This design was run with a modified .lib file in place of the original IHP SG13G2 PDK's. Gate delays, capacitances and power were changed (see the excerpt below), so these are not the results of the original IHP SG13G2. The PDK's .lef, .gds and wire RC files are unchanged.

==> src/rtl/rgb_stream_packer_if.sv <==
// rgb_stream_packer_if
//   Bundles the pixel input stream, the packed 32-bit AXI4-Stream output and
//   the packer's internal state for observation.
//   Handshake rule for both streams: a beat moves on a rising clock edge
//   where the sender's valid and the receiver's ready are both high. A sender
//   holds its payload stable while valid is high and ready is low.
//
//   Signals:
//     r, g, b            pixel colour bytes
//     valid              pixel on r/g/b/sof/eol is valid
//     sof, eol           pixel is first of frame / last of line
//     in_stream_ready    packer accepts a pixel this cycle
//     out_stream_t*      packed output word (tdata/tkeep/tlast/tuser/tvalid)
//     out_stream_tready  downstream accepts the word
//     dbg_phase          byte-packing phase (0..3)
//     dbg_flush_pending  end-of-line remainder word waiting for the output
//     dbg_sof_pending    next emitted word carries tuser
//
//   Modports: slave = the packer, master = the pixel source plus sink.
interface rgb_stream_packer_if;
    logic [7:0]  r;
    logic [7:0]  g;
    logic [7:0]  b;
    logic        valid;
    logic        sof;
    logic        eol;
    logic        in_stream_ready;
    logic [31:0] out_stream_tdata;
    logic [3:0]  out_stream_tkeep;
    logic        out_stream_tlast;
    logic        out_stream_tuser;
    logic        out_stream_tvalid;
    logic        out_stream_tready;
    logic [1:0]  dbg_phase;
    logic        dbg_flush_pending;
    logic        dbg_sof_pending;

    modport slave (
        input  r, g, b, valid, sof, eol, out_stream_tready,
        output in_stream_ready, out_stream_tdata, out_stream_tkeep,
               out_stream_tlast, out_stream_tuser, out_stream_tvalid,
               dbg_phase, dbg_flush_pending, dbg_sof_pending
    );

    modport master (
        output r, g, b, valid, sof, eol, out_stream_tready,
        input  in_stream_ready, out_stream_tdata, out_stream_tkeep,
               out_stream_tlast, out_stream_tuser, out_stream_tvalid,
               dbg_phase, dbg_flush_pending, dbg_sof_pending
    );
endinterface

==> src/rtl/rgb_stream_packer.sv <==
// rgb_stream_packer
//   Packs 24-bit pixels P = {r, b, g} little-endian into 32-bit words, so
//   every 4 pixels become 3 words. sof is carried on tuser of the first word
//   of the frame, eol on tlast of the last word of the line. A line that ends
//   mid-word is closed with a partial word (tkeep 7, 3 or 1).
//
//   Ports:
//     aclk     clock, rising edge
//     aresetn  asynchronous active-low reset
//     bus      rgb_stream_packer_if.slave (pixel in, packed words out, state)
module rgb_stream_packer (
    input  logic                 aclk,
    input  logic                 aresetn,
    rgb_stream_packer_if.slave   bus
);
    // Phase = number of pixels already folded into the current 3-word group.
    typedef enum logic [1:0] {PH0, PH1, PH2, PH3} phase_t;

    phase_t      phase;
    logic [23:0] residual;
    logic        sof_pending;
    logic        flush_pending;

    logic [31:0] tdata_q;
    logic [3:0]  tkeep_q;
    logic        tlast_q;
    logic        tuser_q;
    logic        tvalid_q;

    logic [23:0] pix;
    logic        out_free;
    logic        ready;
    logic        accept;
    phase_t      eff_phase;
    logic        sof_now;

    logic        emit;
    logic [31:0] emit_data;
    logic [3:0]  emit_keep;
    logic        emit_last;
    phase_t      nxt_phase;
    logic [23:0] nxt_residual;
    logic        nxt_flush;

    always_comb begin
        pix       = {bus.r, bus.b, bus.g};
        out_free  = !tvalid_q || bus.out_stream_tready;
        ready     = !flush_pending && out_free;
        accept    = bus.valid && ready;
        // A sof pixel restarts packing: leftover bytes of the old line are dropped.
        eff_phase = bus.sof ? PH0 : phase;
        sof_now   = sof_pending || (accept && bus.sof);

        emit         = 1'b0;
        emit_data    = 32'h0;
        emit_keep    = 4'hF;
        emit_last    = 1'b0;
        nxt_phase    = phase;
        nxt_residual = residual;
        nxt_flush    = flush_pending;

        if (flush_pending) begin
            // Remainder word; the phase left behind says how many bytes remain.
            if (out_free) begin
                emit         = 1'b1;
                emit_last    = 1'b1;
                if (phase == PH2) begin
                    emit_data = {16'h0, residual[15:0]};
                    emit_keep = 4'h3;
                end else begin
                    emit_data = {24'h0, residual[7:0]};
                    emit_keep = 4'h1;
                end
                nxt_residual = 24'h0;
                nxt_phase    = PH0;
                nxt_flush    = 1'b0;
            end
        end else if (accept) begin
            case (eff_phase)
                PH0: begin
                    if (bus.eol) begin
                        emit         = 1'b1;
                        emit_data    = {8'h00, pix};
                        emit_keep    = 4'h7;
                        emit_last    = 1'b1;
                        nxt_residual = 24'h0;
                        nxt_phase    = PH0;
                    end else begin
                        nxt_residual = pix;
                        nxt_phase    = PH1;
                    end
                end
                PH1: begin
                    emit         = 1'b1;
                    emit_data    = {pix[7:0], residual[23:0]};
                    nxt_residual = {8'h00, pix[23:8]};
                    nxt_phase    = PH2;
                    nxt_flush    = bus.eol;
                end
                PH2: begin
                    emit         = 1'b1;
                    emit_data    = {pix[15:0], residual[15:0]};
                    nxt_residual = {16'h0, pix[23:16]};
                    nxt_phase    = PH3;
                    nxt_flush    = bus.eol;
                end
                PH3: begin
                    emit         = 1'b1;
                    emit_data    = {pix, residual[7:0]};
                    emit_last    = bus.eol;
                    nxt_residual = 24'h0;
                    nxt_phase    = PH0;
                end
                default: ;
            endcase
        end
    end

    always_ff @(posedge aclk or negedge aresetn) begin
        if (!aresetn) begin
            phase         <= PH0;
            residual      <= 24'h0;
            sof_pending   <= 1'b0;
            flush_pending <= 1'b0;
            tdata_q       <= 32'h0;
            tkeep_q       <= 4'h0;
            tlast_q       <= 1'b0;
            tuser_q       <= 1'b0;
            tvalid_q      <= 1'b0;
        end else begin
            phase         <= nxt_phase;
            residual      <= nxt_residual;
            flush_pending <= nxt_flush;
            if (emit) begin
                tvalid_q    <= 1'b1;
                tdata_q     <= emit_data;
                tkeep_q     <= emit_keep;
                tlast_q     <= emit_last;
                tuser_q     <= sof_now;
                sof_pending <= 1'b0;
            end else begin
                if (bus.out_stream_tready) begin
                    tvalid_q <= 1'b0;
                end
                if (accept && bus.sof) begin
                    sof_pending <= 1'b1;
                end
            end
        end
    end

    assign bus.in_stream_ready   = ready;
    assign bus.out_stream_tdata  = tdata_q;
    assign bus.out_stream_tkeep  = tkeep_q;
    assign bus.out_stream_tlast  = tlast_q;
    assign bus.out_stream_tuser  = tuser_q;
    assign bus.out_stream_tvalid = tvalid_q;
    assign bus.dbg_phase         = phase;
    assign bus.dbg_flush_pending = flush_pending;
    assign bus.dbg_sof_pending   = sof_pending;
endmodule

==> src/flat_wrapper.sv <==
// flat-port wrapper written by rule: the top's interface ports become plain ports
module rgb_stream_packer_flat 
  (aclk, aresetn, bus_r, bus_g, bus_b, bus_valid, bus_sof, bus_eol, bus_out_stream_tready, bus_in_stream_ready, bus_out_stream_tdata, bus_out_stream_tkeep, bus_out_stream_tlast, bus_out_stream_tuser, bus_out_stream_tvalid, bus_dbg_phase, bus_dbg_flush_pending, bus_dbg_sof_pending);
  rgb_stream_packer_if bus_i ();
  input  logic aclk;
  input  logic aresetn;
  input wire logic [$bits(bus_i.r)-1:0] bus_r;
  input wire logic [$bits(bus_i.g)-1:0] bus_g;
  input wire logic [$bits(bus_i.b)-1:0] bus_b;
  input wire logic [$bits(bus_i.valid)-1:0] bus_valid;
  input wire logic [$bits(bus_i.sof)-1:0] bus_sof;
  input wire logic [$bits(bus_i.eol)-1:0] bus_eol;
  input wire logic [$bits(bus_i.out_stream_tready)-1:0] bus_out_stream_tready;
  output wire logic [$bits(bus_i.in_stream_ready)-1:0] bus_in_stream_ready;
  output wire logic [$bits(bus_i.out_stream_tdata)-1:0] bus_out_stream_tdata;
  output wire logic [$bits(bus_i.out_stream_tkeep)-1:0] bus_out_stream_tkeep;
  output wire logic [$bits(bus_i.out_stream_tlast)-1:0] bus_out_stream_tlast;
  output wire logic [$bits(bus_i.out_stream_tuser)-1:0] bus_out_stream_tuser;
  output wire logic [$bits(bus_i.out_stream_tvalid)-1:0] bus_out_stream_tvalid;
  output wire logic [$bits(bus_i.dbg_phase)-1:0] bus_dbg_phase;
  output wire logic [$bits(bus_i.dbg_flush_pending)-1:0] bus_dbg_flush_pending;
  output wire logic [$bits(bus_i.dbg_sof_pending)-1:0] bus_dbg_sof_pending;
  assign bus_i.r = bus_r;
  assign bus_i.g = bus_g;
  assign bus_i.b = bus_b;
  assign bus_i.valid = bus_valid;
  assign bus_i.sof = bus_sof;
  assign bus_i.eol = bus_eol;
  assign bus_i.out_stream_tready = bus_out_stream_tready;
  assign bus_in_stream_ready = bus_i.in_stream_ready;
  assign bus_out_stream_tdata = bus_i.out_stream_tdata;
  assign bus_out_stream_tkeep = bus_i.out_stream_tkeep;
  assign bus_out_stream_tlast = bus_i.out_stream_tlast;
  assign bus_out_stream_tuser = bus_i.out_stream_tuser;
  assign bus_out_stream_tvalid = bus_i.out_stream_tvalid;
  assign bus_dbg_phase = bus_i.dbg_phase;
  assign bus_dbg_flush_pending = bus_i.dbg_flush_pending;
  assign bus_dbg_sof_pending = bus_i.dbg_sof_pending;
  rgb_stream_packer u_core (.aclk(aclk), .aresetn(aresetn), .bus(bus_i));
endmodule
==> config.mk <==
export PLATFORM = ihp-sg13g2
export DESIGN_NAME = rgb_stream_packer_flat
export DESIGN_NICKNAME = d
export VERILOG_FILES = /design/src/rtl/rgb_stream_packer_if.sv /design/src/rtl/rgb_stream_packer.sv /design/src/flat_wrapper.sv
export SDC_FILE = /design/constraint.sdc
export NUM_CORES = 1
export LEC_CHECK = 0
export BUFFER_PORTS_ARGS = -buffer_cell sg13g2_buf_2
export CORE_ASPECT_RATIO = 0.7
export CORE_UTILIZATION = 60
export DETAILED_ROUTE_END_ITERATION = 10
export GPL_ROUTABILITY_DRIVEN = 0
export HOLD_SLACK_MARGIN = 0.1
export LIB_FILES = /design/modified/sg13g2_stdcell_typ_1p20V_25C.lib
export PLACE_DENSITY = 0.88
export REMOVE_ABC_BUFFERS = 1
export SYNTH_ARGS = -nofsm -noshare
export SYNTH_HDL_FRONTEND = slang
export SYNTH_SLANG_ARGS = --single-unit
export TNS_END_PERCENT = 10
==> constraint.sdc <==
create_clock -name aclk -period 2.1 [get_ports aclk]
set_input_delay 0.105 -clock aclk [delete_from_list [all_inputs] [get_ports aclk]]
set_output_delay 0.105 -clock aclk [all_outputs]
set_load 0.03 [all_outputs]
==> ihp-sg13g2_excerpts/config.mk <==
# Excerpt of ihp-sg13g2/config.mk
# The design's config.mk overrides what is set with ?=.
export DONT_USE_CELLS += \
sg13g2_lgcp_1 \
sg13g2_sighold \
sg13g2_slgcp_1 \
sg13g2_dfrbp_2
export IO_PLACER_V ?= Metal2
export IO_PLACER_H ?= Metal3
export MIN_ROUTING_LAYER    ?= Metal2
export MAX_ROUTING_LAYER    ?= Metal5
==> ihp-sg13g2_excerpts/tech.lef <==
# Excerpt of ihp-sg13g2/lef/sg13g2_tech.lef
LAYER Metal2
  TYPE ROUTING ;
  DIRECTION VERTICAL ;
  PITCH 0.48 ;
  WIDTH 0.20 ;
END Metal2
LAYER Metal3
  TYPE ROUTING ;
  DIRECTION HORIZONTAL ;
  PITCH 0.42 ;
  WIDTH 0.20 ;
END Metal3
LAYER Metal4
  TYPE ROUTING ;
  DIRECTION VERTICAL ;
  PITCH 0.48 ;
  WIDTH 0.20 ;
END Metal4
LAYER Metal5
  TYPE ROUTING ;
  DIRECTION HORIZONTAL ;
  PITCH 0.42 ;
  WIDTH 0.20 ;
END Metal5
# Excerpt of ihp-sg13g2/lef/sg13g2_stdcell.lef
SITE CoreSite
  CLASS CORE ;
  SIZE 0.48 BY 3.78 ;
END CoreSite
==> ihp-sg13g2_excerpts/setRC.tcl <==
# Excerpt of ihp-sg13g2/setRC.tcl
# Resistance in kohm and capacitance in pF, per um of wire. Final timing uses extracted values instead.
set_layer_rc -layer Metal2 -resistance 2.53519E-03 -capacitance 1.69121E-04
set_layer_rc -layer Metal3 -resistance 1.54329E-03 -capacitance 1.82832E-04
set_layer_rc -layer Metal4 -resistance 6.31424E-04 -capacitance 1.66454E-04
set_layer_rc -layer Metal5 -resistance 6.84051E-04 -capacitance 8.57431E-05
set_wire_rc -signal -resistance 2.07259E-03 -capacitance 1.73072E-04
set_wire_rc -clock -resistance 2.48603E-03 -capacitance 1.44812E-04
==> ihp-sg13g2_excerpts/modified/cells.lib <==
/* modified .lib: these are not the original PDK's values */
/* An excerpt, not the whole library; the values are the modified ones that the flow read. Cells:
   for some kinds of gate, the type with the most total area after synthesis (run 1). It also covers
   part of the worst setup path after layout (run 1). Delay tables are given for some arcs of that
   path, cut to the rows and columns near its slews and loads. Where several tables fit an arc's
   edges, the slowest sets its delay; tables that set no delay on this path are left out. Further
   tables are examples, with their first few index points only. Everything else is left out. */
/* /design/modified/sg13g2_stdcell_typ_1p20V_25C.lib (modified) */
library (sg13g2_stdcell_typ_1p20V_25C) {
  delay_model : table_lookup;
  capacitive_load_unit (1,pf);
  leakage_power_unit : "1pW";
  time_unit : "1ns";
  voltage_unit : "1V";
  nom_voltage : 1.2;
  power_lut_template (POWER_7x7ds1) {
    variable_1 : input_transition_time;
    variable_2 : total_output_net_capacitance;
  }
  lu_table_template (TIMING_DELAY_7x7ds1) {
    variable_1 : input_net_transition;
    variable_2 : total_output_net_capacitance;
  }
  power_lut_template (passive_POWER_7x1ds1) {
    variable_1 : input_transition_time;
  }
  cell (sg13g2_a22oi_1) {
    area : 10.8486;
    cell_leakage_power : 172.193;
    pin (Y) {
      direction : "output";
      function : "!((A1*A2)+(B1*B2))";
      timing () {
        related_pin : "B1";
        timing_sense : negative_unate;
        timing_type : combinational;
        when : "(A1 * !A2)";
        cell_fall (TIMING_DELAY_7x7ds1) {
          index_1 ("0.0966, 0.174, 0.3294");
          index_2 ("0.001, 0.0234");
          values ( \
            "0.0611695, 0.159588", \
            "0.0759046, 0.189275", \
            "0.0958358, 0.237919" \
          );
        }
      }
      internal_power () {
        related_pin : "B2";
        rise_power (POWER_7x7ds1) {
          index_1 ("0.0186, 0.0966, 0.174");
          index_2 ("0.001, 0.0234");
          values ( \
            "0.00188737, 0.00206559", \
            "0.00169423, 0.00190067", \
            "0.00173245, 0.00188651" \
          );
        }
      }
    }
    pin (A1) {
      direction : "input";
      capacitance : 0.0036933;
    }
    pin (A2) {
      direction : "input";
      capacitance : 0.00368387;
    }
    pin (B1) {
      direction : "input";
      capacitance : 0.00361507;
    }
    pin (B2) {
      direction : "input";
      capacitance : 0.00358831;
    }
  }
  cell (sg13g2_and2_1) {
    area : 9.072;
    cell_leakage_power : 227.056;
    pin (X) {
      direction : "output";
      function : "(A*B)";
      timing () {
        related_pin : "A";
        timing_sense : positive_unate;
        timing_type : combinational;
        cell_rise (TIMING_DELAY_7x7ds1) {
          index_1 ("0.0186, 0.0966");
          index_2 ("0.001, 0.0234");
          values ( \
            "0.0603307, 0.122925", \
            "0.0896234, 0.153103" \
          );
        }
      }
    }
    pin (A) {
      direction : "input";
      capacitance : 0.00213575;
    }
    pin (B) {
      direction : "input";
      capacitance : 0.00213034;
    }
  }
  cell (sg13g2_buf_1) {
    area : 7.2576;
    cell_leakage_power : 126.865;
    pin (X) {
      direction : "output";
      function : "A";
      timing () {
        related_pin : "A";
        timing_sense : positive_unate;
        timing_type : combinational;
        cell_rise (TIMING_DELAY_7x7ds1) {
          index_1 ("0.0186, 0.0966, 0.174, 0.3294");
          index_2 ("0.001, 0.0234, 0.039, 0.0648, 0.108");
          values ( \
            "0.0487069, 0.113009, 0.155713, 0.226203, 0.34395", \
            "0.0813148, 0.146243, 0.189017, 0.259396, 0.377324", \
            "0.101712, 0.167363, 0.210056, 0.280553, 0.398323", \
            "0.13025, 0.19865, 0.241262, 0.311441, 0.429072" \
          );
        }
      }
    }
    pin (A) {
      direction : "input";
      capacitance : 0.00203705;
    }
  }
  cell (sg13g2_dfrbpq_1) {
    area : 48.9888;
    cell_leakage_power : 607.514;
    pin (Q) {
      direction : "output";
      function : "IQ";
      timing () {
        related_pin : "CLK";
        timing_sense : non_unate;
        timing_type : rising_edge;
        cell_rise (TIMING_DELAY_7x7ds1) {
          index_1 ("0.0186, 0.0966, 0.174");
          index_2 ("0.001, 0.0234, 0.039");
          values ( \
            "0.140681, 0.1994, 0.238385", \
            "0.174495, 0.233732, 0.272821", \
            "0.197597, 0.256725, 0.295804" \
          );
        }
      }
    }
    pin (CLK) {
      direction : "input";
      capacitance : 0.00315744;
      internal_power () {
        rise_power (passive_POWER_7x1ds1) {
          index_1 ("0.0186, 0.0966");
          values ( \
            "0.00972118, 0.00938124" \
          );
        }
      }
    }
    pin (D) {
      direction : "input";
      capacitance : 0.00161837;
    }
    pin (RESET_B) {
      direction : "input";
      capacitance : 0.00579879;
    }
    ff (IQ,IQN) {
      clear : "RESET_B'";
      clocked_on : "CLK";
      next_state : "D";
    }
  }
  cell (sg13g2_dlygate4sd3_1) {
    area : 16.3296;
    pin (X) {
      direction : "output";
      function : "A";
      timing () {
        related_pin : "A";
        timing_sense : positive_unate;
        timing_type : combinational;
        cell_rise (TIMING_DELAY_7x7ds1) {
          index_1 ("0.0186, 0.0966");
          index_2 ("0.001, 0.0234");
          values ( \
            "0.33815, 0.414496", \
            "0.377956, 0.454339" \
          );
        }
      }
    }
    pin (A) {
      direction : "input";
      capacitance : 0.00135158;
    }
  }
  cell (sg13g2_inv_1) {
    area : 5.4432;
    cell_leakage_power : 96.3949;
    pin (Y) {
      direction : "output";
      function : "!(A)";
      timing () {
        related_pin : "A";
        timing_sense : negative_unate;
        timing_type : combinational;
        cell_rise (TIMING_DELAY_7x7ds1) {
          index_1 ("0.0186, 0.0966, 0.174");
          index_2 ("0.001, 0.0234, 0.039");
          values ( \
            "0.024472, 0.101027, 0.152483", \
            "0.0474017, 0.151581, 0.205087", \
            "0.0588566, 0.191626, 0.251372" \
          );
        }
      }
    }
    pin (A) {
      direction : "input";
      capacitance : 0.00246601;
    }
  }
  cell (sg13g2_mux2_1) {
    area : 18.144;
    cell_leakage_power : 477.898;
    pin (X) {
      direction : "output";
      function : "(!S*A0)+(S*A1)";
      timing () {
        related_pin : "A0";
        timing_sense : positive_unate;
        timing_type : combinational;
        cell_rise (TIMING_DELAY_7x7ds1) {
          index_1 ("0.0186, 0.0966, 0.174");
          index_2 ("0.001, 0.0234, 0.039");
          values ( \
            "0.0762072, 0.144328, 0.187146", \
            "0.110464, 0.178905, 0.221816", \
            "0.133775, 0.203078, 0.246127" \
          );
        }
      }
    }
    pin (A0) {
      direction : "input";
      capacitance : 0.00244688;
    }
    pin (A1) {
      direction : "input";
      capacitance : 0.00253846;
    }
    pin (S) {
      direction : "input";
      capacitance : 0.00444427;
    }
  }
  cell (sg13g2_nand2_1) {
    area : 7.2576;
    cell_leakage_power : 132.43;
    pin (Y) {
      direction : "output";
      function : "!(A*B)";
      timing () {
        related_pin : "B";
        timing_sense : negative_unate;
        timing_type : combinational;
        cell_rise (TIMING_DELAY_7x7ds1) {
          index_1 ("0.0186, 0.0966");
          index_2 ("0.001, 0.0234, 0.039");
          values ( \
            "0.0285974, 0.097456, 0.144219", \
            "0.0564155, 0.144151, 0.192254" \
          );
        }
      }
    }
    pin (A) {
      direction : "input";
      capacitance : 0.00357855;
    }
    pin (B) {
      direction : "input";
      capacitance : 0.00369287;
    }
  }
  cell (sg13g2_nand2b_1) {
    area : 9.072;
    pin (Y) {
      direction : "output";
      function : "!(!A_N*B)";
      timing () {
        related_pin : "A_N";
        timing_sense : positive_unate;
        timing_type : combinational;
        cell_rise (TIMING_DELAY_7x7ds1) {
          index_1 ("0.0186, 0.0966");
          index_2 ("0.0234, 0.039");
          values ( \
            "0.126968, 0.173971", \
            "0.163604, 0.210808" \
          );
        }
      }
    }
    pin (A_N) {
      direction : "input";
      capacitance : 0.0027803;
    }
    pin (B) {
      direction : "input";
      capacitance : 0.00375146;
    }
  }
  cell (sg13g2_nand3_1) {
    area : 9.072;
    pin (Y) {
      direction : "output";
      function : "!(A*B*C)";
      timing () {
        related_pin : "C";
        timing_sense : negative_unate;
        timing_type : combinational;
        cell_fall (TIMING_DELAY_7x7ds1) {
          index_1 ("0.0966, 0.174");
          index_2 ("0.0234, 0.039");
          values ( \
            "0.241664, 0.342566", \
            "0.270198, 0.372429" \
          );
        }
      }
    }
    pin (A) {
      direction : "input";
      capacitance : 0.00357091;
    }
    pin (B) {
      direction : "input";
      capacitance : 0.00373177;
    }
    pin (C) {
      direction : "input";
      capacitance : 0.00369417;
    }
  }
  cell (sg13g2_nor2_1) {
    area : 7.2576;
    cell_leakage_power : 115.264;
    pin (Y) {
      direction : "output";
      function : "!(A+B)";
    }
    pin (A) {
      direction : "input";
      capacitance : 0.00294946;
    }
    pin (B) {
      direction : "input";
      capacitance : 0.00283149;
    }
  }
  cell (sg13g2_nor2_2) {
    area : 10.8864;
    pin (Y) {
      direction : "output";
      function : "!(A+B)";
      timing () {
        related_pin : "A";
        timing_sense : negative_unate;
        timing_type : combinational;
        cell_rise (TIMING_DELAY_7x7ds1) {
          index_1 ("0.174, 0.3294, 0.6408");
          index_2 ("0.0234, 0.039");
          values ( \
            "0.138228, 0.180235", \
            "0.170695, 0.21901", \
            "0.218142, 0.27961" \
          );
        }
      }
    }
    pin (A) {
      direction : "input";
      capacitance : 0.00562922;
    }
    pin (B) {
      direction : "input";
      capacitance : 0.00543619;
    }
  }
  cell (sg13g2_o21ai_1) {
    area : 9.072;
    cell_leakage_power : 136.771;
    pin (Y) {
      direction : "output";
      function : "!((A1+A2)*B1)";
      timing () {
        related_pin : "A1";
        timing_sense : negative_unate;
        timing_type : combinational;
        cell_rise (TIMING_DELAY_7x7ds1) {
          index_1 ("0.0186, 0.0966");
          index_2 ("0.001, 0.0234, 0.039");
          values ( \
            "0.0634994, 0.212446, 0.314435", \
            "0.0905809, 0.24323, 0.345488" \
          );
        }
      }
      internal_power () {
        related_pin : "B1";
        rise_power (POWER_7x7ds1) {
          index_1 ("0.0186, 0.0966, 0.174");
          index_2 ("0.001, 0.0234, 0.039");
          values ( \
            "0.00124282, 0.0016197, 0.00161411", \
            "0.00113027, 0.00144649, 0.00147509", \
            "0.00123908, 0.00134034, 0.0014404" \
          );
        }
      }
    }
    pin (A1) {
      direction : "input";
      capacitance : 0.00367499;
    }
    pin (A2) {
      direction : "input";
      capacitance : 0.00364125;
    }
    pin (B1) {
      direction : "input";
      capacitance : 0.0034985;
    }
  }
  cell (sg13g2_or2_1) {
    area : 9.072;
    cell_leakage_power : 199.917;
    pin (X) {
      direction : "output";
      function : "(A+B)";
      timing () {
        related_pin : "A";
        timing_sense : positive_unate;
        timing_type : combinational;
        cell_rise (TIMING_DELAY_7x7ds1) {
          index_1 ("0.0186, 0.0966");
          index_2 ("0.001, 0.0234");
          values ( \
            "0.0721494, 0.156596", \
            "0.119719, 0.204836" \
          );
        }
      }
    }
    pin (A) {
      direction : "input";
      capacitance : 0.00229594;
    }
    pin (B) {
      direction : "input";
      capacitance : 0.00213632;
    }
  }
  cell (sg13g2_xor2_1) {
    area : 14.5152;
    cell_leakage_power : 288.315;
    pin (X) {
      direction : "output";
      function : "(A^B)";
      timing () {
        related_pin : "A";
        timing_sense : non_unate;
        timing_type : combinational;
        cell_rise (TIMING_DELAY_7x7ds1) {
          index_1 ("0.0186, 0.0966, 0.174");
          index_2 ("0.001, 0.0234");
          values ( \
            "0.0904383, 0.293627", \
            "0.134503, 0.344601", \
            "0.161469, 0.38751" \
          );
        }
      }
    }
    pin (A) {
      direction : "input";
      capacitance : 0.00551546;
    }
    pin (B) {
      direction : "input";
      capacitance : 0.00493019;
    }
  }
}
Results with the modified .lib:
* After elaboration in Yosys (flattened, before gate mapping)
Index checks and enable logic that the tools add are counted.
Cells by class: reductions and logical operators 14, muxes and demuxes 39, equality and inequality tests 5
Operators by type and width (number):
- case mux 32 bit (4 select lines) | 1
- 2-to-1 mux 24 bit | 5
- 2-to-1 mux 32 bit | 3
- case mux 24 bit (4 select lines) | 1
- 2-to-1 mux 4 bit | 5
- 2-to-1 mux 16 bit | 1
- 2-to-1 mux 1 bit | 15
- 2-to-1 mux 2 bit | 5
- case mux 2 bit (4 select lines) | 1
- == test 2 bit (second input constant) | 3
- nonzero test 2 bit | 3
- case mux 1 bit (2 select lines) | 2
- logical AND 1 bit | 3
- OR reduction 3 bit | 1
- == test 2 x 1 -> 1 bit (second input constant) | 1
- zero test 1 bit | 2
- zero test 2 bit | 1
- logical OR 1 bit | 2
- != test 2 bit (second input constant) | 1
- AND reduction 2 bit | 1
- OR reduction 2 bit | 1
Word-level totals: logic and storage cells 67, register bits after elaboration 67, input bits 30, output and inout bits 44

* Longest topological paths before layout
Gate-level depths: netlist (run 1).
depth in word-level cells 7, depth in mapped cells 8, gate-level depth less buffers 5

* Least setup slack after synthesis (run 1)
Ideal clock, no wire load.
kind reg-to-reg, start register u_core.phase[0], in the netlist u_core.bus.dbg_phase[0], end register u_core.tdata_q[10], in the netlist u_core.bus.out_stream_tdata[10], library setup time 0.114 ns, clock period less this slack 1.170 ns, stages on the path, launching flop included 7, slack 0.930 ns, path buffers 1, data required time 1.986 ns, arrival time 1.056 ns, cells stage by stage dfrbpq_1 buf_16 xor2_1 nand4_1 a21oi_2 a21oi_1 a22oi_1
Between the ends: word-level cells in the longest chain between the ends 6, elaborated cells on any way between the ends 15, those cells by class eq/ne: 4; mux: 9; reduce/logical: 2
Ends and longest elaborated chain:
- start, declared | line rgb_stream_packer.sv:19 | phase_t phase;
- start signal, assigned | line rgb_stream_packer.sv:131 | phase <= nxt_phase;
- 2-to-1 mux 2 bit | line rgb_stream_packer.sv:51 | eff_phase = bus.sof ? PH0 : phase;
- == test 2 x 1 -> 1 bit or == test 2 bit (tied branches) | line rgb_stream_packer.sv:79 | case (eff_phase)
- OR reduction 3 bit (no line)
- case mux 1 bit (2 select lines) | line rgb_stream_packer.sv:79
- 2-to-1 mux 1 bit | line rgb_stream_packer.sv:78 | end else if (accept) begin
- 2-to-1 mux 1 bit | line rgb_stream_packer.sv:62 | if (flush_pending) begin
- end signal, assigned | line rgb_stream_packer.sv:136 | tdata_q <= emit_data;
- end, declared | line rgb_stream_packer.sv:24 | logic [31:0] tdata_q;
Several ways; a longest one is shown, not always the timed one. A chain may end at the register's enable or synchronous reset.

* Worst setup path in the final report (run 1)
start input port bus_out_stream_tready, end register u_core.residual[8]
Between the ends: word-level cells in the longest chain between the ends 5, elaborated cells on any way between the ends 6, those cells by class eq/ne: 1; reduce/logical: 5
Ends and longest elaborated chain:
- start, declared | line flat_wrapper.sv:13 | input wire logic [$bits(bus_i.out_stream_tready)-1:0] bus_out_stream_tready;
- logical OR 1 bit (*) | line rgb_stream_packer.sv:47 | out_free = !tvalid_q || bus.out_stream_tready;
- logical AND 1 bit | line rgb_stream_packer.sv:48 | ready = !flush_pending && out_free;
- logical AND 1 bit | line rgb_stream_packer.sv:49 | accept = bus.valid && ready;
- nonzero test 2 bit (no line)
- AND reduction 2 bit (no line) (*)
- end signal, assigned | line rgb_stream_packer.sv:132 | residual <= nxt_residual;
- end, declared | line rgb_stream_packer.sv:20 | logic [23:0] residual;
Mark *: on every way between the ends. The rest lies on a longest branch, timed or not.

* The excerpt's cells in the synthesized netlist (run 1)
Instances and area:
- dfrbpq_1 | number 67, area of all instances 3282.2 um^2
- a22oi_1 | number 60, area of all instances 650.9 um^2
- o21ai_1 | number 53, area of all instances 480.8 um^2
- nand2_1 | number 43, area of all instances 312.1 um^2
- inv_1 | number 38, area of all instances 206.8 um^2
- mux2_1 | number 9, area of all instances 163.3 um^2
- nor2_1 | number 21, area of all instances 152.4 um^2
- buf_1 | number 14, area of all instances 101.6 um^2
- nand2b_1 | number 10, area of all instances 90.7 um^2
- and2_1 | number 4, area of all instances 36.3 um^2
- xor2_1 | number 1, area of all instances 14.5 um^2
- nor2_2 | number 1, area of all instances 10.9 um^2
- nand3_1 | number 1, area of all instances 9.1 um^2
- or2_1 | number 1, area of all instances 9.1 um^2
- other types (12) | number 69, area of all instances 751.2 um^2
- total | number 392, area of all instances 6271.9 um^2

* Slew, load and delay along the final worst setup path (run 1)
With extracted wires. A load is pins plus wire; the timer also models wire resistance, so a delay can differ from the table's value at that load.
Start of the path: kind input-to-reg, input arrival 0.1050 ns
Arc by arc:
- dlygate4sd3_1 | pins A -> X, edges rise -> rise, wire delay to the input 0.0001 ns, slew at the input 0.0001 ns, output load 0.0050 pF, arc delay 0.3425 ns
- buf_2 | pins A -> X, edges rise -> rise, wire delay to the input 0.0001 ns, slew at the input 0.0408 ns, output load 0.0097 pF, arc delay 0.0785 ns
- nand2b_1 | pins A_N -> Y, edges rise -> rise, wire delay to the input 0.0000 ns, slew at the input 0.0310 ns, output load 0.0251 pF, arc delay 0.1377 ns
- nand3_1 | pins C -> Y, edges rise -> fall, wire delay to the input 0.0004 ns, slew at the input 0.1225 ns, output load 0.0288 pF, arc delay 0.2862 ns
- nor2_2 | pins A -> Y, edges fall -> rise, wire delay to the input 0.0003 ns, slew at the input 0.2739 ns, output load 0.0383 pF, arc delay 0.2026 ns
- buf_1 | pins A -> X, edges rise -> rise, wire delay to the input 0.0007 ns, slew at the input 0.1674 ns, output load 0.0268 pF, arc delay 0.1747 ns
- buf_1 | pins A -> X, edges rise -> rise, wire delay to the input 0.0004 ns, slew at the input 0.1136 ns, output load 0.0427 pF, arc delay 0.2033 ns
- a22oi_1 | pins B1 -> Y, edges rise -> fall, wire delay to the input 0.0006 ns, slew at the input 0.1753 ns, output load 0.0056 pF, arc delay 0.0993 ns
- nand2_1 | pins B -> Y, edges fall -> rise, wire delay to the input 0.0001 ns, slew at the input 0.0707 ns, output load 0.0029 pF, arc delay 0.0541 ns
- dlygate4sd3_1 | pins A -> X, edges rise -> rise, wire delay to the input 0.0000 ns, slew at the input 0.0383 ns, output load 0.0024 pF, arc delay 0.3528 ns
End of the path: arrival time 2.0395 ns, data required time 2.3112 ns, slack 0.2717 ns

Results with the modified .lib:
==> reports/summary.txt, run 1 <==
status: complete, but fails checks
failing checks: fanout limit
Post-Synthesis Cells: 392
worst hold slack: 0.131 ns
later-pin clock latency in the skew report: 0.32 ns
Startpoint Class: input pin
first-pass GRT wire length: 23600 µm
Final nets: 566
drt wl/cell: 28.1 µm
maximum clock insertion buffer count: 2
Rel. slew slack: 83.4%
Worst-path clk slew: 0.03 ns
Final Setup Violations: 0
total track usage: 11.1%
R2R cell count: 8
CTS tree: done
Area growth, synth to finish: 29.8%
Hold Crit Depth: 4
Hold EP: u_core.bus.out_stream_tdata[10]$_DFFE_PN0P_
setup TNS: 0 ns
Max Cap Viol: 0
Final Max Tran Viols: 0
CP Max Fanout: 8
total CTS buffers: 17
Max Fclk: 547 MHz
Ports: 74
initial antenna violation count: 0
R2R Path End: u_core.residual[8]$_DFFE_PN0P_
Seq/Total Area, Yosys: 52.3%
vias: 3559
pins over their fanout limit: 1
Site Rows: 22
Mean Syn Cell Area: 16.0 µm²
routed length on Metal3: 6830 µm
n_diodes: 0
cell area after synthesis: 6270 µm²
die footprint: 19000 µm²
layout cell share with drive strength beyond 1: 20.5%
DR pass1 iterations: 5
Main synth FF type: dfrbpq_1
vias in the first global route: 3525
Seq cells post-synth: 67
most common library cells after synthesis: dfrbpq_1, a22oi_1, o21ai_1
CORE AREA: 10100 µm²
library cells used by synthesis: 26
HPWL after DPL: 11100 µm
pre-CTS WS: 0.648 ns
grt ovf: 0
Die W: 157 µm
HP Start: bus_b[2]
FF-to-FF setup slack: 0.32 ns
DRT Metal2 WL: 7570 µm
die height: 121 µm
Layout Skew: 0.00504 ns
root buffer selected by CTS: buf_4
Clock H-tree levels: 4
total power divided by cell area: 701 nW/µm²
vias per cell: 6.51
Worst Max-Slew Pin Slew: 0.416 ns
CTS Sinks: 67
leading area contributor after synthesis: dfrbpq_1
Well Taps: 0
Critical Path RT: 2.31 ns
leakage dissipation: 243 nW
synth warn: 1
PortBufs: 73
Final ANT Viol Nets: 0
Core Util, Final: 80.4%
DRC viols: 0
Critical R2R Launch: u_core.bus.dbg_flush_pending$_DFF_PN0_
endpoint class of the critical path: flip-flop
RSZ-0062 raised after global routing: false
worst min path class: in2reg
fin crit period: 1.83 ns
Synth top area share: 52.3%
initial drt markers: 340
final hold violation count: 0
Arr. time, crit path: 2.04 ns
main area contributors after synthesis: dfrbpq_1, a22oi_1, o21ai_1
worst setup margin: 0.272 ns
Initial Util: 61.9%
largest net degree at the start of global routing: 17
count leader, synth: dfrbpq_1
Routed WL: 15300 µm
VDD IR-drop max: 0.00914 V
period utilization: 87.1%
CP Class: in2reg
Metal4 wire len: 916 µm
==> layout by cell type (no fill, tap or decap), types with 2 or more instances in the layout <==
cell,count
buf_2,75
dfrbpq_1,67
a22oi_1,60
o21ai_1,53
nand2_1,43
buf_1,42
inv_1,38
dlygate4sd3_1,36
a21oi_1,29
nor2_1,21
buf_8,16
buf_4,15
a21o_1,12
nand2b_1,10
mux2_1,9
nor2b_1,4
and2_1,4
nor3_1,2
a21oi_2,2
nand4_1,2
==> worst max-delay path, stage by stage <==
cell	delay (ns)
dlygate4sd3_1	0.34
buf_2	0.08
nand2b_1	0.14
nand3_1	0.29
nor2_2	0.20
buf_1	0.17
buf_1	0.20
a22oi_1	0.10
nand2_1	0.05
dlygate4sd3_1	0.35
==> state kept, by name, indices dropped and copies added, names as in the netlist <==
signal                        cells
u_core.bus.out_stream_tdata      32
u_core.residual                  24
u_core.bus.out_stream_tkeep       4
u_core.bus.dbg_phase              2
u_core.bus.dbg_flush_pending      1
u_core.bus.dbg_sof_pending        1
u_core.bus.out_stream_tlast       1
u_core.bus.out_stream_tuser       1
u_core.bus.out_stream_tvalid      1
==> worst max-delay path by stage <==
stage / from / end / slack, ns / cells past startpoint
global route: bus_out_stream_tready / u_core.residual[11]$_DFFE_PN0P_ / 0.25 / 10
CTS: bus_out_stream_tready / u_core.residual[8]$_DFFE_PN0P_ / 0.34 / 10
floorplan: u_core.bus.dbg_phase[1]$_DFFE_PN0P_ / u_core.bus.out_stream_tkeep[3]$_DFFE_PN0P_ / 0.18 / 4
finish: bus_out_stream_tready / u_core.residual[8]$_DFFE_PN0P_ / 0.27 / 10
global placement: u_core.bus.dbg_phase[0]$_DFFE_PN0P_ / u_core.bus.out_stream_tdata[18]$_DFFE_PN0P_ / 0.64 / 7
detailed placement: u_core.bus.dbg_phase[0]$_DFFE_PN0P_ / u_core.bus.out_stream_tdata[18]$_DFFE_PN0P_ / 0.65 / 7
==> report_power, final <==
group / internal (mW) / total [mW] / switching (mW)
sequential: 2.14 / 2.34 / 0.200
clock: 1.02 / 1.41 / 0.386
combinational: 0.747 / 1.96 / 1.21
total: 3.91 / 5.71 / 1.79
==> area by class of cell <==
| cell class | instances | area (µm²) |
|---|---|---|
| Clock buffer | 30 | 581 |
| Multi-Input combinational cell | 257 | 2480 |
| Timing Repair Buffer | 154 | 1590 |
| Inverter | 39 | 214 |
| Sequential cell | 67 | 3280 |
| Fill cell | 413 | 1990 |
==> per-stage QoR <==
step                cells  total power, mW  instance area, µm²
detailed placement    481             4.15                6980
finish                547             5.71                8150
CTS                   547             5.70                8150
floorplan             363             3.38                5980
global route          547             5.96                8150
global placement      481             4.09                6980
==> per-layer routing <==
metal   share of wire [%]  GRT usage (%)
Metal2                 49           27.1
Metal3                 45           17.7
Metal4                6.0          0.586
Metal5               0.22         0.0760
==> what timing repair did <==
action                    in CTS  in global routing
hold buffers                  36                  0
setup buffers                  0                  0
hold endpoints to repair      57                  0
gates resized for setup        0                  0
==> cell families after synthesis <==
logic type                share of synthesized area, %
and+or+nand+nor                                   11.6
DFF                                               52.3
AOI/OAI and AO/OA                                 25.1
muxes                                             2.60
xor gates and xnor gates                         0.231
buffers and inverters                             8.13
Note: power is estimated with default switching activity, not from simulation.
==> run 2, diff against run 1 <==
--- a/config.mk
+++ b/config.mk
@@ -7,12 +7,12 @@
 export LEC_CHECK = 0
 export BUFFER_PORTS_ARGS = -buffer_cell sg13g2_buf_2
 export CORE_ASPECT_RATIO = 0.7
-export CORE_UTILIZATION = 60
+export CORE_UTILIZATION = 56
 export DETAILED_ROUTE_END_ITERATION = 10
 export GPL_ROUTABILITY_DRIVEN = 0
 export HOLD_SLACK_MARGIN = 0.1
 export LIB_FILES = /design/modified/sg13g2_stdcell_typ_1p20V_25C.lib
-export PLACE_DENSITY = 0.88
+export PLACE_DENSITY = 0.82
 export REMOVE_ABC_BUFFERS = 1
 export SYNTH_ARGS = -nofsm -noshare
 export SYNTH_HDL_FRONTEND = slang
==> constraint.sdc (replaced) <==
create_clock -name aclk -period 1.9 [get_ports aclk]
set_input_delay 0.095 -clock aclk [delete_from_list [all_inputs] [get_ports aclk]]
set_output_delay 0.095 -clock aclk [all_outputs]
set_load 0.03 [all_outputs]
Results with the modified .lib:
==> reports/summary.txt, run 2 (synthesized netlist as in run 1, its figures left out) <==
Final Setup Violations: 0 (unchanged)
drt wl/cell: 27.2 µm (-3.0%)
initial antenna violation count: 0 (unchanged)
maximum clock insertion buffer count: 2 (unchanged)
Well Taps: 0 (unchanged)
period utilization: 95.4%
n_diodes: 0 (unchanged)
Ports: 74 (unchanged)
RSZ-0062 raised after global routing: false
Max Fclk: 552 MHz
HP Start: bus_b[1]
Rel. slew slack: 84.0% (+0.58 points)
Area after DPL: 6990 µm² (+0.13%)
fin crit period: 1.81 ns
area of the multi-input gates: 2480 µm² (unchanged)
Critical R2R Launch: u_core.bus.dbg_phase[1]$_DFFE_PN0P_
Clock H-tree levels: 4 (unchanged)
first-pass GRT wire length: 24000 µm (+1.9%)
Max Cap Viol: 0 (unchanged)
non-filler instance count after layout: 557 (+1.8%)
Area growth, synth to finish: 32.0%
worst min path class: in2reg
DRC viols: 0 (unchanged)
Tot Pwr: 6.38 mW (+12%)
CP Class: reg2reg
CP Launch Point: u_core.bus.dbg_phase[1]$_DFFE_PN0P_
leakage dissipation: 302 nW (+24%)
total track usage: 10.5% (-0.61 points)
Core Util, Final: 75.5% (-4.9 points)
grt ovf: 0 (unchanged)
root buffer selected by CTS: buf_4
CTS tree: done
Post-Place Cells: 482 (+0.21%)
die height: 124 µm (+2.5%)
flip-flop and latch area: 3280 µm² (unchanged)
FILL cells: 476 (+15%)
pins over their fanout limit: 1 (unchanged)
layout cell share with drive strength beyond 1: 20.5% (about the same)
final hold violation count: 0 (unchanged)
CP Max Fanout: 8 (unchanged)
PortBufs: 73 (unchanged)
Final Max Tran Viols: 0 (unchanged)
Final nets: 576 (+1.8%)
CORE AREA: 11000 µm² (+8.2%)
vias per cell: 6.40 (-1.6%)
DR pass1 iterations: 5 (unchanged)
worst hold slack: 0.121 ns (-0.00973 ns)
most frequent cells in the layout: buf_2, dfrbpq_1, a22oi_1
# resized after CTS: 0 (unchanged)
vias in the first global route: 3661 (+3.9%)
largest net degree at the start of global routing: 17 (unchanged)
commonest non-fill, non-tap cell in the layout: buf_2
Initial Util: 57.2% (-4.7 points)
die footprint: 20000 µm² (+5.3%)
Final ANT Viol Nets: 0 (unchanged)
Site Rows: 23 (+4.5%)
Layout Skew: 0.00422 ns (-0.000821 ns)
total power divided by cell area: 770 nW/µm² (+10%)
HPWL after DPL: 10800 µm (-2.5%)
Die W: 162 µm (+2.7%)
CTS Sinks: 67 (unchanged)
Routed WL: 15200 µm (-1.2%)
Critical Path RT: 2.11 ns (-0.20 ns)
total CTS buffers: 17 (unchanged)
Arr. time, crit path: 2.02 ns (-0.02 ns)
Worst-path clk slew: 0.03 ns (about the same)
initial drt markers: 268 (-21%)
cell area after layout: 8280 µm² (+1.7%)
vias: 3567 (+0.22%)
status: complete, but fails checks
endpoint class of the critical path: flip-flop
max reg flops: 32 (unchanged)
Worst Max-Slew Pin Slew: 0.402 ns (-0.0146 ns)
later-pin clock latency in the skew report: 0.32 ns (about the same)
Startpoint Class: flip-flop
failing checks: fanout limit
VDD IR-drop max: 0.0185 V (+100%)
## run 2: layout make-up
cell class                      count  area share [%]
Multi-Input combinational cell    257            30.0
Timing Repair Buffer              164            20.8
Clock buffer                       30            7.01
Sequential cell                    67            39.6
Inverter                           39            2.58
## run 2: repair_timing
item / 4_1_cts / 5_1_grt
setup buffers: 0 / 3
endpoints found under the hold margin: 60 / 0
endpoints found under the setup margin: 0 / 4
hold buffers: 42 / 0
## run 2: worst paths after layout
path                                                          endpoint  slack (ns)  depth (start not counted)
setup / recovery           u_core.bus.out_stream_tdata[16]$_DFFE_PN0P_        0.09                         10
hold / removal             u_core.bus.out_stream_tdata[25]$_DFFE_PN0P_        0.12                          4
setup reg to reg           u_core.bus.out_stream_tdata[16]$_DFFE_PN0P_        0.09                         10
hold reg to reg            u_core.bus.out_stream_tdata[28]$_DFFE_PN0P_        0.27                          2
max in group asynchronous       u_core.bus.dbg_flush_pending$_DFF_PN0_        0.93                          4
min in group asynchronous  u_core.bus.out_stream_tdata[22]$_DFFE_PN0P_        0.36                          2
## run 2: metrics by stage
stage | worst slack [ns] | TNS [ns]
final | 0.0877 | 0
after global routing | 0.00394 | 0
after CTS | 0.130 | 0
after detailed placement | 0.480 | 0
after global placement | 0.566 | 0
after floorplan | -0.0186 | -0.201
## run 2: worst max-delay path, cell delays in order (launching register included)
cell           delay [ns]
dfrbpq_1             0.21
buf_1                0.18
buf_1                0.17
buf_1                0.16
buf_1                0.17
mux2_1               0.20
a22oi_1              0.08
nor2_1               0.03
dlygate4sd3_1        0.38
a21oi_1              0.07
o21ai_1              0.06
## run 2: power by group
| group | switching, mW | total, mW | internal [mW] |
|---|---|---|---|
| registers | 0.207 | 2.57 | 2.37 |
| clock network | 0.440 | 1.57 | 1.13 |
| logic | 1.34 | 2.24 | 0.899 |
| total | 1.98 | 6.38 | 4.40 |
## run 2: layer usage
layer	vias to the layer above	wire (µm)	global-route usage [%]
Metal1	1746	-	-
Metal5	-	34	0
Metal2	1641	7060	25.2
Metal4	4	965	0.316
Metal3	176	7100	17.2
==> run 3, diff against run 2 <==
--- a/config.mk
+++ b/config.mk
@@ -7,13 +7,14 @@
 export LEC_CHECK = 0
 export BUFFER_PORTS_ARGS = -buffer_cell sg13g2_buf_2
 export CORE_ASPECT_RATIO = 0.7
-export CORE_UTILIZATION = 56
+export CORE_UTILIZATION = 47
 export DETAILED_ROUTE_END_ITERATION = 10
 export GPL_ROUTABILITY_DRIVEN = 0
 export HOLD_SLACK_MARGIN = 0.1
 export LIB_FILES = /design/modified/sg13g2_stdcell_typ_1p20V_25C.lib
-export PLACE_DENSITY = 0.82
+export PLACE_DENSITY = 0.71
 export REMOVE_ABC_BUFFERS = 1
+export SLEW_MARGIN = 20
 export SYNTH_ARGS = -nofsm -noshare
 export SYNTH_HDL_FRONTEND = slang
 export SYNTH_SLANG_ARGS = --single-unit
Results with the modified .lib:
==> reports/summary.txt, run 3 (synthesized netlist as in run 1, its figures left out) <==
DRC viols: 0 (unchanged)
die footprint: 22800 µm² (+14%)
CTS Sinks: 67 (unchanged)
Site Rows: 25 (+8.7%)
Initial Util: 48.2% (-9.0 points)
vias in the first global route: 3612 (-1.3%)
Final ANT Viol Nets: 0 (unchanged)
PortBufs: 73 (unchanged)
Final Max Tran Viols: 0 (unchanged)
Arr. time, crit path: 1.92 ns (-0.10 ns)
routing usage on Metal2: 22.9% (-2.3 points)
DR pass1 iterations: 6 (+1)
total track usage: 9.40% (-1.1 points)
later-pin clock latency in the skew report: 0.32 ns (about the same)
Worst-path clk slew: 0.03 ns (about the same)
failing checks: fanout limit
Routed WL: 15600 µm (+2.6%)
HPWL after DPL: 11300 µm (+4.5%)
vias per cell: 6.19 (-3.3%)
pre-CTS WS: 0.519 ns (+0.0385 ns)
area of the multi-input gates: 2480 µm² (unchanged)
root buffer selected by CTS: buf_4
worst setup margin: 0.186 ns (+0.0979 ns)
fin crit period: 1.71 ns (-0.0979 ns)
Switching Share: 31.2% (+0.10 points)
net switching power: 1.97 mW (-0.48%)
largest net degree at the start of global routing: 17 (unchanged)
Seq pwr share: 40.7% (+0.4 points)
Max Fclk: 583 MHz (+5.7%)
pins over their fanout limit: 1 (unchanged)
cell area after layout: 8230 µm² (-0.68%)
flip-flop and latch area: 3280 µm² (unchanged)
die height: 132 µm (+6.6%)
postcts setup bufs: 0 (unchanged)
Ports: 74 (unchanged)
leakage dissipation: 468 nW (+55%)
Int Pwr: 4.36 mW (-0.97%)
Area after DPL: 6990 µm² (about the same)
Well Taps: 0 (unchanged)
FF-to-FF setup slack: 0.27 ns (+0.18 ns)
RSZ-0062 raised after global routing: false
CP Class: in2reg
Layout Skew: 0.00569 ns (+0.00148 ns)
maximum clock insertion buffer count: 2 (unchanged)
total power divided by cell area: 769 nW/µm² (-0.14%)
R2R Path End: u_core.residual[0]$_DFFE_PN0P_
period utilization: 90.2% (-5.2 points)
grt ovf: 0 (unchanged)
Final Setup Violations: 0 (unchanged)
R2R cell count: 7 (-3)
Most Used Layer, Global Route: Metal2
Hold Crit Depth: 4 (unchanged)
Area growth, synth to finish: 31.1%
Clock H-tree levels: 4 (unchanged)
Rel. slew slack: 80.5% (-3.4 points)
most frequent cells in the layout: buf_2, dfrbpq_1, a22oi_1
Max Cap Viol: 0 (unchanged)
Metal3 Usage GRT: 15.5% (-1.8 points)
FILL cells: 683 (+43%)
first-pass GRT wire length: 24400 µm (+1.5%)
Worst Max-Slew Pin Slew: 0.488 ns (+0.0862 ns)
layout cell share with drive strength beyond 1: 20.0% (-0.43 points)
CORE AREA: 13000 µm² (+19%)
endpoint class of the critical path: flip-flop
commonest non-fill, non-tap cell in the layout: buf_2
final hold violation count: 0 (unchanged)
Critical R2R Launch: u_core.bus.dbg_flush_pending$_DFF_PN0_
Tot Pwr: 6.33 mW (-0.82%)
initial antenna violation count: 0 (unchanged)
total CTS buffers: 17 (unchanged)
n_diodes: 0 (unchanged)
HP Start: bus_valid
Die W: 173 µm (+7.2%)
CP Max Fanout: 7 (-1)
Final nets: 573 (-0.52%)
CP Launch Point: bus_sof
Clock Power Share: 24.7% (about the same)
VDD IR-drop max: 0.0160 V (-14%)
Global Route Metal4 Usage: 0.161% (-0.15 points)
Hold EP: u_core.bus.dbg_phase[0]$_DFFE_PN0P_
drt wl/cell: 28.1 µm (+3.2%)
Startpoint Class: input pin
CTS tree: done
Logic pwr share: 34.6% (-0.4 points)
vias: 3432 (-3.8%)
max reg flops: 32 (unchanged)
status: complete, but fails checks
initial drt markers: 229 (-15%)
Critical Path RT: 2.11 ns (about the same)
worst min path class: in2reg
## run 3: cell types whose count changed in the layout (fill, tap and decap cells not counted), sizes merged
cell | before | now
dlygate4sd3 | 42 | 40
buf | 152 | 151
## run 3: cell type report
class                      instances  area share, %
sequential                        67           39.9
clock buffer                      30           7.06
inverter                          39           2.60
multi-input combinational        257           30.2
timing repair buffer             161           20.3
## run 3: how the worst max path moves through the flow
stage / endpoint / slack, ns / cells after the start
final: u_core.residual[0]$_DFFE_PN0P_ / 0.19 / 9
after global routing: u_core.residual[5]$_DFFE_PN0P_ / 0.1 / 9
after CTS: u_core.residual[0]$_DFFE_PN0P_ / 0.20 / 9
after detailed placement: u_core.bus.out_stream_tkeep[2]$_DFFE_PN0P_ / 0.52 / 7
after global placement: u_core.bus.out_stream_tkeep[2]$_DFFE_PN0P_ / 0.51 / 7
after floorplan: u_core.bus.out_stream_tkeep[3]$_DFFE_PN0P_ / -0.02 / 4
## run 3: timing repair
item,4_1_cts,5_1_grt
hold endpoints to repair,61,0
hold buffers,40,0
setup endpoints to repair,0,0
gates resized for setup,0,0
## run 3: worst max-delay path, stage by stage
cell           delay (ns)
dlygate4sd3_1        0.35
buf_2                0.12
inv_1                0.15
nand4_1              0.20
buf_1                0.18
buf_1                0.18
buf_1                0.17
o21ai_1              0.10
dlygate4sd3_1        0.37
## run 3: per-stage QoR
step	util, %	instances	TNS (ns)	hold slack, ns
detailed placement	53.7	484	0	0.260
finish	63.2	554	0	0.154
global placement	53.7	484	0	0.257
floorplan	-	363	-0.201	0.182
CTS	63.2	554	0	0.141
global route	63.2	554	0	0.171
## run 3: power by group through the flow
stage,registers (mW),logic (mW),clock network [mW]
6_report,2.57,2.19,1.56
5_1_grt,2.62,2.39,1.64
4_1_cts,2.57,2.20,1.58
3_5_place_dp,2.58,2.01,0
3_3_place_gp,2.58,1.98,0
2_1_floorplan,2.99,0.746,0
## run 3: metal layers
metal	wire length [µm]	part of all wire (%)
Metal2	7570	49
Metal3	7290	47
Metal4	664	4.3
Metal5	33	0.21
